**config.mk**
```make
export PLATFORM = ihp-sg13g2
export DESIGN_NAME = mul_share_sched
export DESIGN_NICKNAME = d
export VERILOG_FILES = /design/src/rtl/mul_share_sched.sv
export SDC_FILE = /design/constraint.sdc
export NUM_CORES = 1
export LEC_CHECK = 0
export BUFFER_PORTS_ARGS = -buffer_cell sg13g2_buf_2
export CORE_MARGIN = 22
export CORE_UTILIZATION = 35
export CTS_BUF_LIST = sg13g2_buf_8
export DETAILED_ROUTE_END_ITERATION = 7
export GPL_TIMING_DRIVEN = 0
export PLACE_DENSITY = 0.65
export SLEW_MARGIN = 20
export SYNTH_ARGS = -nofsm -noshare
export SYNTH_HDL_FRONTEND = slang
export SYNTH_SLANG_ARGS = --single-unit
```
**constraint.sdc**
```tcl
create_clock -name clk -period 2 [get_ports clk]
set_input_delay 0.4 -clock clk [delete_from_list [all_inputs] [get_ports clk]]
set_output_delay 0.4 -clock clk [all_outputs]
set_load 0.03 [all_outputs]
```
**src/rtl/mul_share_sched.sv**
```systemverilog
// Shares one repeated-addition multiplier datapath between two requesters:
// round-robin arbitration, operand capture, datapath sequencing, response return.
module mul_share_sched #(
  parameter int unsigned WIDTH = 16
) (
  input  logic             clk,
  input  logic             rst_n,
  input  logic [1:0]       req_valid,
  input  logic [WIDTH-1:0] req_a0,
  input  logic [WIDTH-1:0] req_b0,
  input  logic [WIDTH-1:0] req_a1,
  input  logic [WIDTH-1:0] req_b1,
  output logic [1:0]       req_ready,
  output logic [1:0]       resp_valid,
  output logic [WIDTH-1:0] resp_result,
  output logic             busy,
  output logic             owner,
  output logic [WIDTH-1:0] dp_data_in,
  output logic             dp_ld_a,
  output logic             dp_ld_b,
  output logic             dp_clr_p,
  output logic             dp_ld_p,
  output logic             dp_dec_b,
  input  logic             dp_eqz,
  input  logic [WIDTH-1:0] dp_result
);

  typedef enum logic [2:0] {
    S_IDLE   = 3'd0,
    S_LOAD_A = 3'd1,
    S_LOAD_B = 3'd2,
    S_ADD    = 3'd3,
    S_DONE   = 3'd4
  } state_t;

  state_t           state;
  state_t           state_d;
  logic             grant;
  logic             grant_idx;
  logic             last_served;
  logic [WIDTH-1:0] b_lat;

  // State register
  always_ff @(posedge clk or negedge rst_n) begin
    if (!rst_n) begin
      state <= S_IDLE;
    end else begin
      state <= state_d;
    end
  end

  // Next-state, arbitration and datapath strobes decoded from state
  always_comb begin
    state_d   = state;
    grant     = 1'b0;
    grant_idx = 1'b0;
    busy      = 1'b1;
    dp_ld_a   = 1'b0;
    dp_ld_b   = 1'b0;
    dp_clr_p  = 1'b0;
    dp_ld_p   = 1'b0;
    dp_dec_b  = 1'b0;
    case (state)
      S_IDLE: begin
        busy = 1'b0;
        if (req_valid != 2'b00) begin
          grant     = 1'b1;
          grant_idx = (req_valid == 2'b11) ? ~last_served : req_valid[1];
          state_d   = S_LOAD_A;
        end
      end
      S_LOAD_A: begin
        dp_ld_a = 1'b1;
        state_d = S_LOAD_B;
      end
      S_LOAD_B: begin
        dp_ld_b  = 1'b1;
        dp_clr_p = 1'b1;
        state_d  = S_ADD;
      end
      S_ADD: begin
        if (dp_eqz) begin
          state_d = S_DONE;
        end else begin
          dp_ld_p  = 1'b1;
          dp_dec_b = 1'b1;
        end
      end
      S_DONE: begin
        state_d = S_IDLE;
      end
      default: begin
        state_d = S_IDLE;
      end
    endcase
  end

  // Grant capture: accept pulse, operand latch, owner and round-robin pointer
  always_ff @(posedge clk or negedge rst_n) begin
    if (!rst_n) begin
      req_ready   <= 2'b00;
      owner       <= 1'b0;
      last_served <= 1'b1;
      b_lat       <= '0;
      dp_data_in  <= '0;
    end else begin
      req_ready <= grant ? 2'(2'b01 << grant_idx) : 2'b00;
      if (grant) begin
        owner       <= grant_idx;
        last_served <= grant_idx;
        b_lat       <= grant_idx ? req_b1 : req_b0;
        // Multiplicand goes straight onto the bus for the LOAD_A cycle
        dp_data_in  <= grant_idx ? req_a1 : req_a0;
      end else if (state == S_LOAD_A) begin
        dp_data_in  <= b_lat;
      end
    end
  end

  // Response: product captured when leaving DONE, pulsed to the owner
  always_ff @(posedge clk or negedge rst_n) begin
    if (!rst_n) begin
      resp_valid  <= 2'b00;
      resp_result <= '0;
    end else begin
      resp_valid <= (state == S_DONE) ? 2'(2'b01 << owner) : 2'b00;
      if (state == S_DONE) begin
        resp_result <= dp_result;
      end
    end
  end

endmodule

```
==> flow_metrics.py, run 1 <==
metrics = {
    "run_status": {
        "status": "finished with violations",
        "violations": "max-fanout violations",
    },
    "placement": {
        "dp_cells": 383,
        "place_area_mm2": 0.006044,
        "dp_hpwl_um": 10630,
        "place.gp.congestion": 0.5292,
        "io_buffers": 127,
    },
    "sta": {
        "min_period_ns": 1.627,
        "slew_viol_final": 0,
        "max_freq_mhz": 614.7,
        "worst_pin_slew_ns": 0.2558,
        "worst_clock_skew_ns": 0.003223,
        "period_share": 0.8134,
        "finalHoldViolations": 0,
        "timing.hold.ws_ns": 0.2940,
        "setup_tns_ns": 0,
        "fanout_violations": 1,
        "relSlewSlack": 0.8980,
        "report.final.setup_viol": 0,
        "rsz0062_at_grt": "no",
    },
    "yosys": {
        "post-synth-top-count-cell": "dfrbpq_1",
        "synth_area_mm2": 0.004725,
        "yosys-top-cells-count": "dfrbpq_1, nand2_1, a22oi_1",
        "yosys_warnings": 1,
        "synth_nets": 318,
        "yosysSeqAreaShare": 0.5912,
        "synth.avg_cell_area_um2": 20.28,
        "yosys.area.top_type": "dfrbpq_1",
        "netlist_instances": 233,
        "synth-main-ff-cell": "dfrbpq_1",
        "synth.area.top_cells": "dfrbpq_1, nand2_1, a22oi_1",
        "ys_ff_latch": 57,
        "synth_top_cell_area_share": 0.5912,
        "synth_cell_types": 20,
    },
    "global_routing": {
        "grt.busiest_layer": "Metal2",
        "metal2_usage": 0.1841,
        "groute.layer.metal4.usage": 0,
        "overflow": 0,
        "grt_pass1_wl_um": 18600,
        "grt_use_total": 0.06828,
        "grt_max_degree": 17,
        "antenna_found_initial": 0,
        "grt_pass1_vias": 2489,
        "grtUsagemetal3": 0.09934,
    },
    "floorplanning": {
        "die_area_mm2": 0.02566,
        "rows": 30,
        "die_x_um": 160.2,
        "start_util": 0.3602,
        "core_region_area_mm2": 0.01312,
        "die_h_um": 160.2,
        "pin_count": 128,
        "num_tap_cells": 0,
    },
    "clocking": {
        "clockBufferDepth": 2,
        "cts_buffers": 17,
        "htree_levels": 4,
        "cts_setup_buffers": 0,
        "cts_tree": "done",
        "clock_latency_ns": 0.22,
        "cts-resized-gates": 0,
        "hold_buffers": 0,
        "cts.sinks": 57,
        "clk_pin_slew_ns": 0.03,
        "cts_root_buf": "buf_8",
    },
    "route": {
        "metal2_length_um": 7547,
        "vias": 2281,
        "ant_nets": 0,
        "avgViaCountPerCell": 5.604,
        "drc": 0,
        "routedWlPerCell_um": 31.44,
        "drt_iter0_markers": 126,
        "routed_wl_um": 12800,
        "dr.pass1.iters": 4,
        "wl_metal3_um": 5078,
        "dr_wl_metal4_um": 171,
    },
    "setup_path": {
        "cp_top_family": "buffers and inverters",
        "cp-start-kind": "flip-flop",
        "cp_max_fo": 8,
        "critPathKind": "reg2out",
        "cp.arrival_ns": 1.23,
        "rrSetupSlack_ns": 0.70,
        "cpPeakStageDelay_ns": 0.26,
        "cpMaxStageDelayCell": "dfrbpq_1",
        "crit_top_cell": "buf_1",
        "crit_buf_inv": 5,
        "cp.required_ns": 1.60,
        "cp-end-kind": "output port",
        "crit_chain": "buf_8, buf_1, inv_1, nor3_1, buf_1, buf_2",
    },
    "layout": {
        "multi_input_area_mm2": 0.001468,
        "n_antenna_cell": 0,
        "fillCellCount": 769,
        "drive_above_1_share": 0.3956,
        "num-nets-final": 487,
        "regArea_mm2": 0.002792,
        "areaGrowthSynthToFinish_pct": 37.21,
        "fin_area_mm2": 0.006483,
        "final_cells": 407,
    },
    "power_and_ir_drop": {
        "leakagePower_uw": 0.4588,
        "pwr_density_cell_mw_per_mm2": 785.4,
        "ir_worst_vdd_mv": 14.80,
        "total_power_uw": 5091,
    },
    "hold_path": {
        "worst_hold_path_type": "reg2reg",
    },
    "job": {
        "maxCapViolations": 0,
    },
}
layer usage:
| metal | vias to the layer above | part of all wire |
|---|---|---|
| Metal4 | 0 | 0.013 |
| Metal5 | - | 0 |
| Metal2 | 1038 | 0.59 |
| Metal1 | 1209 | - |
| Metal3 | 34 | 0.40 |
worst min-delay path, stage by stage, from the launching register on:
cell	delay [ns]
dfrbpq_1	0.17
inv_1	0.03
a22oi_1	0.05
report_power, final:
part	total [µW]	internal (µW)	switching (µW)
Clock	966	627	339
Sequential	2490	2280	204
Combinational	1640	705	931
Total	5090	3620	1470
worst paths after layout:
check                                             end                       start  cells after the start
setup / recovery                              dp_ld_p        state[0]$_DFFE_PN0P_                      6
hold / removal             dp_data_in[12]$_DFFE_PN0P_  dp_data_in[12]$_DFFE_PN0P_                      2
setup reg to reg            dp_data_in[6]$_DFFE_PN0P_        state[0]$_DFFE_PN0P_                      7
hold reg to reg            dp_data_in[12]$_DFFE_PN0P_  dp_data_in[12]$_DFFE_PN0P_                      2
max in group asynchronous   dp_data_in[8]$_DFFE_PN0P_                       rst_n                      4
min in group asynchronous  resp_result[9]$_DFFE_PN0P_                       rst_n                      2
cells in the final DEF (no fill, tap or decap), drive strengths merged, types with 4 or more instances in the layout:
cell,count
a22oi,33
nor2,5
nor3,5
mux2,16
nand2,50
dfrbpq,57
inv,26
and3,4
buf,187
a221oi,16
cell families (layout without fill, tap and decap cells):
group	count (synthesis)	in the layout	share of synthesized area
AND/OR/NAND/NOR	69	69	0.1168
flip-flops	57	57	0.5912
AO/OA/AOI/OAI	52	52	0.1323
buffers and inverters	39	213	0.09834
multiplexers	16	16	0.06146
flip-flops by register name, indices dropped and copies added, names as in the netlist:
signal       flops
b_lat           16
last_served      1
req_ready        2
resp_valid       2
owner            1
resp_result     16
state            3
dp_data_in      16
area by class of cell:
cell class	instances	share of cell area
flip-flops and latches	57	0.4307
multi-input cells	137	0.2264
repair buffers	150	0.2035
clock buffers	17	0.06185
plain buffers	20	0.05570
inverters	19	0.01595
clock inverters	7	0.005877
through the flow:
step           utilization  worst slack [ns]
2_1_floorplan            -            0.6175
3_3_place_gp        0.4480            0.6402
3_5_place_dp        0.4607            0.5844
4_1_cts             0.4942            0.3413
5_1_grt             0.4942            0.2486
6_report            0.4942            0.3732
No activity file was read; power rests on OpenSTA's default activity.
==> inputs of run 2 (changes only) <==
- PLACE_DENSITY: 0.65 -> 0.67
- clock period: 2 -> 1.4 ns (I/O delays scaled with it)
==> run 2 against run 1 <==
  * The run still ends with max-fanout violations unresolved
  * Global-route usage about the same
  * Power grew 43%
  * Sequential power increased by 43%
  * Largest power group unchanged
  * Final cell count up 0.25%
  * Clock power up 43%
  * Critical path type unchanged
  * Cell area increased by 0.39%
  * Routed wire length about the same
  * Count of clock-buffer cells in the layout did not move
  * Non-clock buffer count increased by 1
  * Register-to-register slack worse by 0.59 ns
  * Worst hold slack lost 0.081 ns
==> flow_metrics.py, run 2 (synthesized netlist as in run 1, its figures left out) <==
metrics = {
    "setup_path": {
        "cp-start-kind": "flip-flop",
        "cp_max_fo": 8,
        "cp.required_ns": 1.12,
        "r2r-end": "b_lat[4]$_DFFE_PN0P_",
        "rrSetupSlack_ns": 0.11,
        "cp.arrival_ns": 1.02,
        "r2r_cells": 8,
        "crit_chain": "buf_8, buf_4, inv_2, nor3_2, buf_1, buf_2",
        "cp-end-kind": "output port",
        "r2r_start": "state[1]$_DFFE_PN0P_",
        "cpMaxStageDelayCell": "dfrbpq_2",
        "critPathKind": "reg2out",
        "cpPeakStageDelay_ns": 0.23,
    },
    "global_routing": {
        "overflow": 0,
        "grt_use_total": 0.06805,
        "grt_pass1_vias": 2472,
        "grt_max_degree": 17,
        "antenna_found_initial": 0,
        "grt_pass1_wl_um": 18500,
    },
    "sta": {
        "slew_viol_final": 0,
        "fanout_violations": 1,
        "layout_setup_ws_ns": 0.1032,
        "max_freq_mhz": 771.1,
        "report.final.setup_viol": 0,
        "timing.hold.ws_ns": 0.2131,
        "relSlewSlack": 0.9007,
        "min_period_ns": 1.297,
        "finalHoldViolations": 0,
        "period_share": 0.9263,
        "worst_pin_slew_ns": 0.2490,
        "rsz0062_at_grt": "no",
        "worst_clock_skew_ns": 0.005664,
    },
    "floorplanning": {
        "die_h_um": 160.2,
        "pin_count": 128,
        "core_region_area_mm2": 0.01312,
        "rows": 30,
        "num_tap_cells": 0,
        "die_x_um": 160.2,
        "start_util": 0.3602,
        "die_area_mm2": 0.02566,
    },
    "placement": {
        "dp_cells": 384,
        "place.gp.congestion": 0.5299,
        "io_buffers": 127,
        "dp_slack_ns": -0.003307,
        "dp_hpwl_um": 10650,
    },
    "layout": {
        "final_cells": 408,
        "regArea_mm2": 0.002794,
        "num-nets-final": 488,
        "areaGrowthSynthToFinish_pct": 37.75,
        "drive_above_1_share": 0.4044,
        "mostFrequentLayoutCells": "buf_2, dfrbpq_1, nand2_1",
        "final_common_cell": "buf_2",
        "n_antenna_cell": 0,
        "multi_input_area_mm2": 0.001475,
        "fillCellCount": 759,
        "reg_top3": "b_lat: 16 flops, dp_data_in: 16 flops, resp_result: 16 flops",
    },
    "hold_path": {
        "worst_hold_path_type": "in2reg",
        "hold_end": "b_lat[7]$_DFFE_PN0P_",
        "whs_path_depth": 3,
        "hp-start": "req_b0[7]",
    },
    "clocking": {
        "cts_root_buf": "buf_8",
        "htree_levels": 4,
        "clk_pin_slew_ns": 0.03,
        "clock_latency_ns": 0.22,
        "clockBufferDepth": 2,
        "cts.sinks": 57,
        "cts_tree": "done",
        "cts_buffers": 17,
        "cts_setup_buffers": 0,
    },
    "power_and_ir_drop": {
        "leakagePower_uw": 0.4617,
        "pwr_density_cell_mw_per_mm2": 1122,
        "ir_worst_vdd_mv": 14.40,
    },
    "route": {
        "avgViaCountPerCell": 5.669,
        "vias": 2313,
        "drc": 0,
        "dr.pass1.iters": 4,
        "routedWlPerCell_um": 31.35,
        "ant_nets": 0,
        "routed_wl_um": 12790,
        "drt_iter0_markers": 124,
    },
    "run_status": {
        "status": "finished with violations",
        "violations": "max-fanout violations",
    },
    "job": {
        "maxCapViolations": 0,
    },
}
## run 2: power by group
| part | switching (µW) | internal [µW] |
|---|---|---|
| sequential | 286 | 3270 |
| clock | 486 | 895 |
| combinational | 1340 | 1020 |
## run 2: stage by stage
stage	utilization	power (µW)	TNS, ns	area (µm²)
2_1_floorplan	-	5000	0	4725
3_3_place_gp	0.4480	5835	0	5877
3_5_place_dp	0.4613	5953	-0.02011	6051
4_1_cts	0.4956	7360	0	6501
5_1_grt	0.4961	7657	0	6508
6_report	0.4961	7300	0	6508
## run 2: repair_timing
| action | CTS | global route |
|---|---|---|
| hold buffers | 0 | 0 |
| gates resized for setup | 3 | 2 |
| setup endpoints to repair | 2 | 1 |
## run 2: cell type report
| class | instances | area share |
|---|---|---|
| flip-flops and latches | 57 | 0.4293 |
| multi-input cells | 137 | 0.2267 |
| repair buffers | 151 | 0.2049 |
| clock buffers | 17 | 0.06161 |
| plain buffers | 20 | 0.05548 |
| inverters | 19 | 0.01617 |
| clock inverters | 7 | 0.005854 |
## run 2: critical path: cells and delay by family, from the launching register on
family                 cells  cell delay (ns)
flip-flops                 1             0.23
AND/OR/NAND/NOR            1             0.11
buffers and inverters      5             0.46
## run 2: how the worst max path moves through the flow
| stage | startpoint | end | slack (ns) | depth (start not counted) |
|---|---|---|---|---|
| 3_5_place_dp | rst_n | dp_data_in[13]$_DFFE_PN0P_ | -0.003 | 5 |
| 3_3_place_gp | rst_n | resp_result[2]$_DFFE_PN0P_ | 0.17 | 1 |
| 5_1_grt | state[1]$_DFFE_PN0P_ | b_lat[4]$_DFFE_PN0P_ | 0.02 | 8 |
| 2_1_floorplan | state[0]$_DFFE_PN0P_ | dp_ld_p | 0.14 | 4 |
| 6_report | state[0]$_DFFE_PN0P_ | dp_ld_p | 0.10 | 6 |
| 4_1_cts | state[0]$_DFFE_PN0P_ | dp_ld_p | 0.03 | 6 |
## run 2: layer usage
metal	routed length, µm	GRT usage	up-vias
Metal1	-	-	1210
Metal5	0	0	-
Metal3	5043	0.09893	55
Metal4	230	0	0
Metal2	7518	0.1835	1048
==> inputs of run 3 (changes only) <==
- CORE_MARGIN: 22 -> 30
==> run 3 against run 2 <==
  * The run still ends with max-fanout violations unresolved
  * Final cell count up 0.25%
  * Combinational power up 2%
  * Non-clock buffer count up 1
  * Highest routed layer unchanged
  * Critical path type unchanged
  * Count of clock-buffer cells in the layout unchanged
  * First-iteration DRC count up 24%
  * Power up 0.79%
  * Via count up 1.4%
  * Setup slack worse by 0.050 ns
==> flow_metrics.py, run 3 (synthesized netlist as in run 1, its figures left out) <==
metrics = {
    "sta": {
        "report.final.setup_viol": 0,
        "worst_pin_slew_ns": 0.2416,
        "period_share": 0.9619,
        "relSlewSlack": 0.9036,
        "worst_clock_skew_ns": 0.004449,
        "fanout_violations": 1,
        "setup_tns_ns": 0,
        "max_freq_mhz": 742.6,
        "finalHoldViolations": 0,
        "rsz0062_at_grt": "no",
        "slew_viol_final": 0,
        "min_period_ns": 1.347,
    },
    "floorplanning": {
        "core_region_area_mm2": 0.01312,
        "num_tap_cells": 0,
        "die_area_mm2": 0.03104,
        "die_h_um": 176.2,
        "start_util": 0.3602,
        "pin_count": 128,
        "rows": 30,
        "die_x_um": 176.2,
    },
    "route": {
        "ant_nets": 0,
        "routedWlPerCell_um": 34.18,
        "drc": 0,
        "vias": 2346,
        "metal2_length_um": 8199,
        "routed_wl_um": 13980,
        "dr_wl_metal4_um": 333,
        "wl_metal3_um": 5447,
        "drt_iter0_markers": 154,
        "dr.pass1.iters": 4,
        "avgViaCountPerCell": 5.736,
    },
    "global_routing": {
        "antenna_found_initial": 0,
        "grt_pass1_vias": 2575,
        "grt_max_degree": 17,
        "grt_use_total": 0.06131,
        "overflow": 0,
        "grt_pass1_wl_um": 19840,
    },
    "setup_path": {
        "cp_max_fo": 8,
        "cp-end-kind": "output port",
        "cpPeakStageDelay_ns": 0.22,
        "crit_chain": "buf_1, buf_8, buf_1, and2_1, buf_2",
        "cp-start-kind": "flip-flop",
        "cp_top_family": "buffers and inverters",
        "critPathKind": "reg2out",
        "crit_top_cell": "buf_1",
        "cp.arrival_ns": 1.07,
        "crit_buf_inv": 4,
        "cp.required_ns": 1.12,
        "cpMaxStageDelayCell": "dfrbpq_2",
    },
    "clocking": {
        "cts_root_buf": "buf_8",
        "cts_buffers": 17,
        "clock_latency_ns": 0.22,
        "clockBufferDepth": 2,
        "cts_tree": "done",
        "htree_levels": 4,
        "hold_buffers": 0,
        "cts.sinks": 57,
        "clk_pin_slew_ns": 0.03,
    },
    "layout": {
        "reg_top3": "b_lat: 16 flops, dp_data_in: 16 flops, resp_result: 16 flops",
        "num-nets-final": 489,
        "areaGrowthSynthToFinish_pct": 37.98,
        "drive_above_1_share": 0.4010,
        "final_common_cell": "buf_2",
        "mostFrequentLayoutCells": "buf_2, dfrbpq_1, nand2_1",
        "fillCellCount": 770,
        "final_util": 0.4970,
        "fin_area_mm2": 0.006519,
        "n_antenna_cell": 0,
    },
    "power_and_ir_drop": {
        "power_switching_uw": 2163,
        "p_seq_frac": 0.482,
        "p_int_uw": 5193,
        "comb_power_share": 0.329,
        "power.share.switching": 0.2941,
        "pwr-share-clk": 0.189,
        "ir_worst_vdd_mv": 10.03,
        "pwr_density_cell_mw_per_mm2": 1128,
        "leakagePower_uw": 0.4572,
    },
    "placement": {
        "io_buffers": 127,
        "place_area_mm2": 0.006044,
        "place.gp.congestion": 0.5444,
        "dp_hpwl_um": 11510,
    },
    "job": {
        "maxCapViolations": 0,
    },
    "hold_path": {
        "worst_hold_path_type": "in2reg",
    },
    "run_status": {
        "status": "finished with violations",
        "violations": "max-fanout violations",
    },
}
## run 3: changes by cell type in the layout (fill, tap and decap cells not counted), sizes merged
cell  delta
buf      +1
## run 3: worst paths after layout
kind,startpoint,to,slack [ns],cells after the start
setup / recovery,state[0]$_DFFE_PN0P_,dp_ld_a,0.05,5
hold / removal,req_b0[0],b_lat[0]$_DFFE_PN0P_,0.22,3
setup reg to reg,state[1]$_DFFE_PN0P_,b_lat[2]$_DFFE_PN0P_,0.12,8
hold reg to reg,dp_data_in[9]$_DFFE_PN0P_,dp_data_in[9]$_DFFE_PN0P_,0.29,2
max in group asynchronous,rst_n,dp_data_in[8]$_DFFE_PN0P_,0.35,4
min in group asynchronous,rst_n,req_ready[1]$_DFF_PN0_,0.39,2
## run 3: worst reg2reg max path, stage by stage, from the launching register on
cell and delay [ns]:
dfrbpq_1 0.23, nor3_2 0.17, o21ai_1 0.07, buf_2 0.09, buf_1 0.15, buf_4 0.12
buf_1 0.15, a22oi_1 0.12, nand2_1 0.06
## run 3: stage by stage
stage,worst slack (ns),std cells,total power (µW),hold slack (ns)
after global placement,0.1557,360,5866,0.2838
after floorplan,0.1375,233,5000,0.2985
after CTS,0.03556,407,7407,0.2002
after detailed placement,0.08577,383,5976,0.2878
final,0.05331,409,7357,0.2152
after global routing,0.001767,409,7728,0.2007
## run 3: cell type report
cell class,count,area [µm²],area share
Inverter,19,103.4,0.01586
Timing Repair Buffer,152,1346,0.2065
Multi-Input combinational cell,137,1475,0.2263
Sequential cell,57,2794,0.4286
Clock inverter,7,38.10,0.005845
Clock buffer,17,401.0,0.06151
Buffer,20,361.1,0.05539
## run 3: repair_timing
action | in CTS | in global routing
gates resized for setup | 3 | 2
setup buffers | 0 | 2
pin swaps | 0 | 1
setup endpoints to repair | 2 | 1
endpoints found under the hold margin | 0 | 0
## run 3: routing by layer
| layer | GRT usage | part of all wire |
|---|---|---|
| Metal4 | 0.004025 | 0.024 |
| Metal2 | 0.1603 | 0.59 |
| Metal3 | 0.08947 | 0.39 |
| Metal5 | 0 | 0 |
## run 3: power by group through the flow
stage	Clock [µW]	Sequential, µW	Combinational (µW)
after floorplan	0	3950	1050
after global placement	0	3560	2310
after detailed placement	0	3580	2400
after CTS	1420	3560	2430
after global routing	1490	3610	2630
final	1390	3550	2420
